## src/rtl/f_ifu_pkg.sv

```systemverilog
// Shared constants and types for the fetch unit: exception vector, exception
// codes, boolean literals and the next-PC source select.
package f_ifu_pkg;

  localparam int unsigned XLEN  = 32;
  localparam int unsigned EXC_W = 5;

  localparam logic [XLEN-1:0]  EXCPC = 32'h0000_4180;
  localparam logic [EXC_W-1:0] EXCNO = 5'd0;
  localparam logic [EXC_W-1:0] ADEL  = 5'd4;
  localparam logic             TRUE  = 1'b1;
  localparam logic             FALSE = 1'b0;

  typedef enum logic [2:0] {
    NPC_EXC,
    NPC_EPC,
    NPC_HOLD,
    NPC_JUMP,
    NPC_SEQ
  } npc_sel_e;

endpackage

```

## src/rtl/f_npc.sv

```systemverilog
// Combinational next-PC priority mux: exception, ERET, stall, D-stage jump,
// then sequential PC+4.
module f_npc
  import f_ifu_pkg::*;
(
  input  logic [XLEN-1:0] pc_i,
  input  logic            req_i,
  input  logic            eret_i,
  input  logic            block_i,
  input  logic            jump_i,
  input  logic [XLEN-1:0] target_i,
  input  logic [XLEN-1:0] epc_i,
  output logic [XLEN-1:0] npc_o
);

  npc_sel_e sel;

  // An ERET waiting behind a stall only takes effect once the stall clears.
  always_comb begin
    sel = NPC_SEQ;
    if (req_i == TRUE) begin
      sel = NPC_EXC;
    end else if ((eret_i == TRUE) && (block_i == FALSE)) begin
      sel = NPC_EPC;
    end else if (block_i == TRUE) begin
      sel = NPC_HOLD;
    end else if (jump_i == TRUE) begin
      sel = NPC_JUMP;
    end
  end

  always_comb begin
    npc_o = pc_i + XLEN'(4);
    case (sel)
      NPC_EXC:  npc_o = EXCPC;
      NPC_EPC:  npc_o = epc_i;
      NPC_HOLD: npc_o = pc_i;
      NPC_JUMP: npc_o = target_i;
      default:  npc_o = pc_i + XLEN'(4);
    endcase
  end

endmodule

```

## src/rtl/f_ifu.sv

```systemverilog
// Instruction fetch unit: PC register, fetch counter and fetch address-error
// check; the next-PC selection lives in f_npc.
module f_ifu
  import f_ifu_pkg::*;
#(
  parameter logic [31:0] RESET_PC = 32'h0000_3000,
  parameter logic [31:0] PC_LO    = 32'h0000_3000,
  parameter logic [31:0] PC_HI    = 32'h0000_6FFC
) (
  input  logic             clk,
  input  logic             reset,
  input  logic             block,
  input  logic             Req,
  input  logic             D_eret,
  input  logic [XLEN-1:0]  EPC,
  input  logic             D_jump,
  input  logic [XLEN-1:0]  D_target,
  input  logic             D_isCtrl,
  output logic [XLEN-1:0]  i_inst_addr,
  input  logic [XLEN-1:0]  i_inst_rdata,
  output logic [XLEN-1:0]  F_inStr,
  output logic [XLEN-1:0]  F_pc,
  output logic [EXC_W-1:0] F_ExcCode,
  output logic             F_isBD,
  output logic [XLEN-1:0]  fetch_cnt
);

  logic [XLEN-1:0] pc_q, pc_d;
  logic [XLEN-1:0] cnt_q, cnt_d;
  logic            adel;

  f_npc u_npc (
    .pc_i     (pc_q),
    .req_i    (Req),
    .eret_i   (D_eret),
    .block_i  (block),
    .jump_i   (D_jump),
    .target_i (D_target),
    .epc_i    (EPC),
    .npc_o    (pc_d)
  );

  // A fetch is accepted on any unstalled edge that is not an exception redirect.
  always_comb begin
    cnt_d = cnt_q;
    if ((Req == FALSE) && (block == FALSE)) begin
      cnt_d = cnt_q + XLEN'(1);
    end
  end

  always_ff @(posedge clk or posedge reset) begin
    if (reset) begin
      pc_q  <= RESET_PC;
      cnt_q <= '0;
    end else begin
      pc_q  <= pc_d;
      cnt_q <= cnt_d;
    end
  end

  assign adel = (pc_q[1:0] != 2'b00) || (pc_q < PC_LO) || (pc_q > PC_HI);

  assign i_inst_addr = pc_q;
  assign F_pc        = pc_q;
  assign F_ExcCode   = adel ? ADEL : EXCNO;
  assign F_inStr     = adel ? '0 : i_inst_rdata;
  assign F_isBD      = D_isCtrl;
  assign fetch_cnt   = cnt_q;

endmodule

```

## config.mk

```make
export PLATFORM = asap7
export DESIGN_NAME = f_ifu
export DESIGN_NICKNAME = d
export VERILOG_FILES = /design/src/rtl/f_ifu_pkg.sv /design/src/rtl/f_npc.sv /design/src/rtl/f_ifu.sv
export SDC_FILE = /design/constraint.sdc
export NUM_CORES = 1
export LEC_CHECK = 0
export ABC_AREA = 1
export BUFFER_PORTS_ARGS = -buffer_cell BUFx2_ASAP7_75t_R
export CAP_MARGIN = 20
export CORE_UTILIZATION = 35
export CORNER = WC
export DETAILED_ROUTE_END_ITERATION = 10
export GPL_ROUTABILITY_DRIVEN = 0
export HOLD_SLACK_MARGIN = 2.0
export SETUP_SLACK_MARGIN = 2.0
export SYNTH_ARGS = -nofsm -noshare
export SYNTH_HDL_FRONTEND = slang
export SYNTH_SLANG_ARGS = --single-unit
```

## constraint.sdc

```tcl
# times in ps, capacitances in fF
create_clock -name clk -period 480 [get_ports clk]
set_clock_uncertainty 20 [all_clocks]
set_input_delay 24 -clock clk [delete_from_list [all_inputs] [get_ports clk]]
set_output_delay 24 -clock clk [all_outputs]
set_load 0.5 [all_outputs]
```

==> results.rst <==
.. list-table::
   :header-rows: 1

   * - Metric
     - Value
   * - Placed Instances
     - 980
   * - Dominant cell type by area after synthesis
     - DFFASRHQNx1
   * - End point of the critical path
     - F_inStr[17]
   * - Max-slew headroom
     - 0.310
   * - Reg2reg end
     - F_pc[30]$_DFFE_PP0N_
   * - Xor/xnor cell area share of the yosys netlist
     - 0.0480
   * - Nets@finish
     - 1170
   * - Total of flip-flops plus latches after synthesis
     - 64
   * - Summed instance area of the synthesized netlist
     - 76.9 sq um
   * - # port buffers
     - 230
   * - Setup-violating endpoint count in the final report
     - 32
   * - Start point of the critical path
     - F_pc[12]$_DFFE_PP1N_
   * - Most common flop cell mapped by yosys
     - DFFASRHQNx1
   * - Critical Path Max Stage Delay
     - 113 ps
   * - Crit. path cell count
     - 6
   * - Site row count
     - 54
   * - Grt total ovfl
     - 0
   * - Number of clock buffers inserted by TritonCTS
     - 9
   * - Starting utilization of the core area
     - 0.358
   * - CTS sink count
     - 64
   * - CP Launch Type
     - register
   * - Clock period minus final worst setup slack
     - 499 ps
   * - Power density of the placed cells
     - 3370 nW/um^2
   * - Layout-stage area growth over the synthesis result
     - 46.9%
   * - Synthesized-area fraction occupied by adder cells
     - 0
   * - Fraction of the cycle the final worst path needs
     - 1.04
   * - Violations in the final reports
     - setup timing
   * - Top delay family on crit path
     - simple AND/OR/NAND/NOR gates
   * - Crit path kind
     - register to primary output
   * - Final Hold Viols
     - 0
   * - Worst-case setup slack after placement
     - 34.5 ps
   * - Ports
     - 237
   * - Master of the slowest instance on the critical path
     - DFFASRHQNx1
   * - Die Footprint
     - 283 sq um
   * - Netlist cell types
     - 34
   * - Post-synthesis async set-or-reset flop share
     - 1.00
   * - Die span in y
     - 16.8 microns
   * - Area of the core
     - 215 sq um
   * - Vias in the first global route
     - 7040
   * - Number of warnings reported in the yosys synthesis log
     - 1
   * - M3 wire length
     - 1040 microns
   * - Routed wl M4
     - 240 microns
   * - Most common cell in the synthesized netlist
     - NOR2x1
   * - Clock root buffer master
     - BUFx4
   * - Insertion delay of the later-clocked pin in the worst-skew pair
     - 95 ps
   * - Buffers plus inverters on the worst setup path
     - 2
   * - TritonCTS clock tree
     - done
   * - H-Tree Depth
     - 3
   * - Max-slew violation count
     - 0
   * - Wire length of the first global-routing pass
     - 3410 microns
   * - Synthesized netlist cell count
     - 617
   * - Post-synth top area share
     - 0.316
   * - Floorplan die width
     - 16.8 microns
   * - Tightest Pin Transition
     - 221 ps
   * - Core utilization of the finished layout
     - 0.525
   * - Dominant combinational cell family by area after synthesis
     - simple AND/OR/NAND/NOR gates
   * - Antenna violation net count after detailed routing
     - 0
   * - Maximum fanout encountered on the critical timing path
     - 9
   * - Max Clock Freq
     - 2000 MHz
   * - Peak supply drop
     - 0.00128 V
   * - Crit Reg-Reg Startpoint
     - F_pc[12]$_DFFE_PP1N_
   * - Fraction of final layout cells with drive strength greater than 1
     - 0.485
   * - Maximum clock insertion buffer count
     - 2
   * - Clk slew on worst S/H paths
     - 38 ps
   * - Unrepaired setup endpoints after global routing
     - yes
   * - Most frequent cells after synthesis
     - NOR2x1, INVx1, NAND2x1
   * - Pre-antenna DRT Iters
     - 4
   * - Post-synthesis share of cell area spent on and, or, nand and nor gates
     - 0.329
   * - Total negative slack
     - -457 ps
   * - Synthesized-area fraction occupied by ao, oa, aoi and oai cells
     - 0.198
   * - Overall routed net length
     - 2220 microns
   * - Maximum number of pins on one net before global-route repair
     - 45
   * - Worst path arrival time
     - 455 ps
   * - Overall track demand over capacity in global routing
     - 0.0935
   * - Cells taking the most area after synthesis
     - DFFASRHQNx1, NOR2x1, NAND2x1
   * - Post-route cell area
     - 113 sq um
   * - Post-synthesis sequential area ratio
     - 0.316
   * - Cell chain of the critical path
     - NOR2x1, NAND2x1, AND5x2, BUFx10, AND3x1, BUFx2
   * - Detail Placement HPWL
     - 1670 microns
   * - Detail-routed via count per cell
     - 6.17
   * - Status
     - finished with violations
   * - Critical path capture point type
     - primary output
   * - Worst setup margin
     - -19.2 ps
   * - Count of vias placed by the detailed router
     - 7275
   * - Worst hold margin
     - 5.55 ps
   * - Per-cell routed wire length
     - 1.88 microns
   * - M2 WL
     - 829 microns
   * - Worst endpoint required time
     - 436 ps
   * - Number of DRC markers after the initial detailed-route iteration
     - 71
   * - Leak pwr
     - 1280 nW
   * - Post-route total power
     - 0.380 mW
   * - Post-Syn Area per Cell
     - 0.125 sq um
   * - # Max-Cap Violations
     - 0
   * - Class of the worst hold path
     - input port to register
   * - Reg2Reg Depth
     - 10
   * - Drt drc
     - 0
   * - Final std cells w/o fill
     - 1180
   * - Post-Place Cell Area
     - 96.9 sq um
   * - Diode insertion count for antenna repair
     - 0
   * - Minimum setup slack among reg-to-reg paths
     - 18 ps
registers in the layout, indices dropped and copies added, names as in the netlist:
signal	flops
F_pc	32
fetch_cnt	32
where the power goes:
group	internal [mW]	total, mW	leakage, nW	switching, mW
logic	0.0843	0.166	1110	0.0805
clock network	0.0336	0.0886	26.5	0.0550
registers	0.111	0.125	143	0.0143
total	0.229	0.380	1280	0.150
what timing repair did:
action | CTS | global route
hold endpoints to repair | 78 | 0
cloned | 3 | 0
hold buffers | 158 | 0
pin swaps | 8 | 12
endpoints found under the setup margin | 33 | 39
gates resized for setup | 29 | 12
setup buffers | 18 | 5
metal layers:
layer  track usage  vias to the layer above  share of wire
M2           0.202                     3898           0.37
M3           0.188                      442           0.47
M1               -                     2815              -
M4          0.0348                      118           0.11
M6        0.000223                        0              0
M5          0.0314                        2          0.050
M7               0                        -              0
worst min path at each step:
stage                     startpoint                       end  slack (ps)  cells after the start
after floorplan              EPC[10]      F_pc[10]$_DFFE_PP0N_          12                      2
after global placement      D_isCtrl                    F_isBD          28                      0
after detailed placement    D_isCtrl                    F_isBD          28                      0
after CTS                        Req  fetch_cnt[1]$_DFFE_PP0P_           4                      4
after global routing             Req  fetch_cnt[1]$_DFFE_PP0P_           4                      4
final                            Req  fetch_cnt[1]$_DFFE_PP0P_           6                      4
tightest hold or removal path: stages:
cell and delay, ps:
BUFx2 27, NOR2x2 30, AO21x1 36, AND2x2 27
final cells by class:
cell class                      count  area [sq um]
Inverter                           78          3.56
Clock buffer                        9         0.919
Tap cell                          108          3.15
Multi-Input combinational cell    409          44.5
Clock inverter                      7         0.685
Fill cell                        1205           102
Tie cell                           68          2.97
Sequential cell                    64          24.3
Timing Repair Buffer              437          32.8
cell usage in the layout (no fill, tap or decap), types with 6 or more instances in the layout:
cell	instances
TIEHIx1	64
OAI21x1	16
DFFASRHQNx1	64
NAND3x1	7
BUFx4	9
AND4x1	6
NAND2x1	64
AND2x2	17
INVx1	70
BUFx3	25
AOI22x1	15
XOR2x2	23
INVx2	6
AO21x1	10
BUFx2	403
AOI21x1	38
AND3x1	63
NOR2x1	95
AOI221x1	20
logic make-up after synthesis:
family                 count (synthesis)
AND/OR/NAND/NOR                      273
buffers and inverters                142
AO/OA/AOI/OAI                        113
flip-flops                            64
XOR/XNOR                              23
other                                  2
Note: power is estimated with default switching activity, not from simulation.
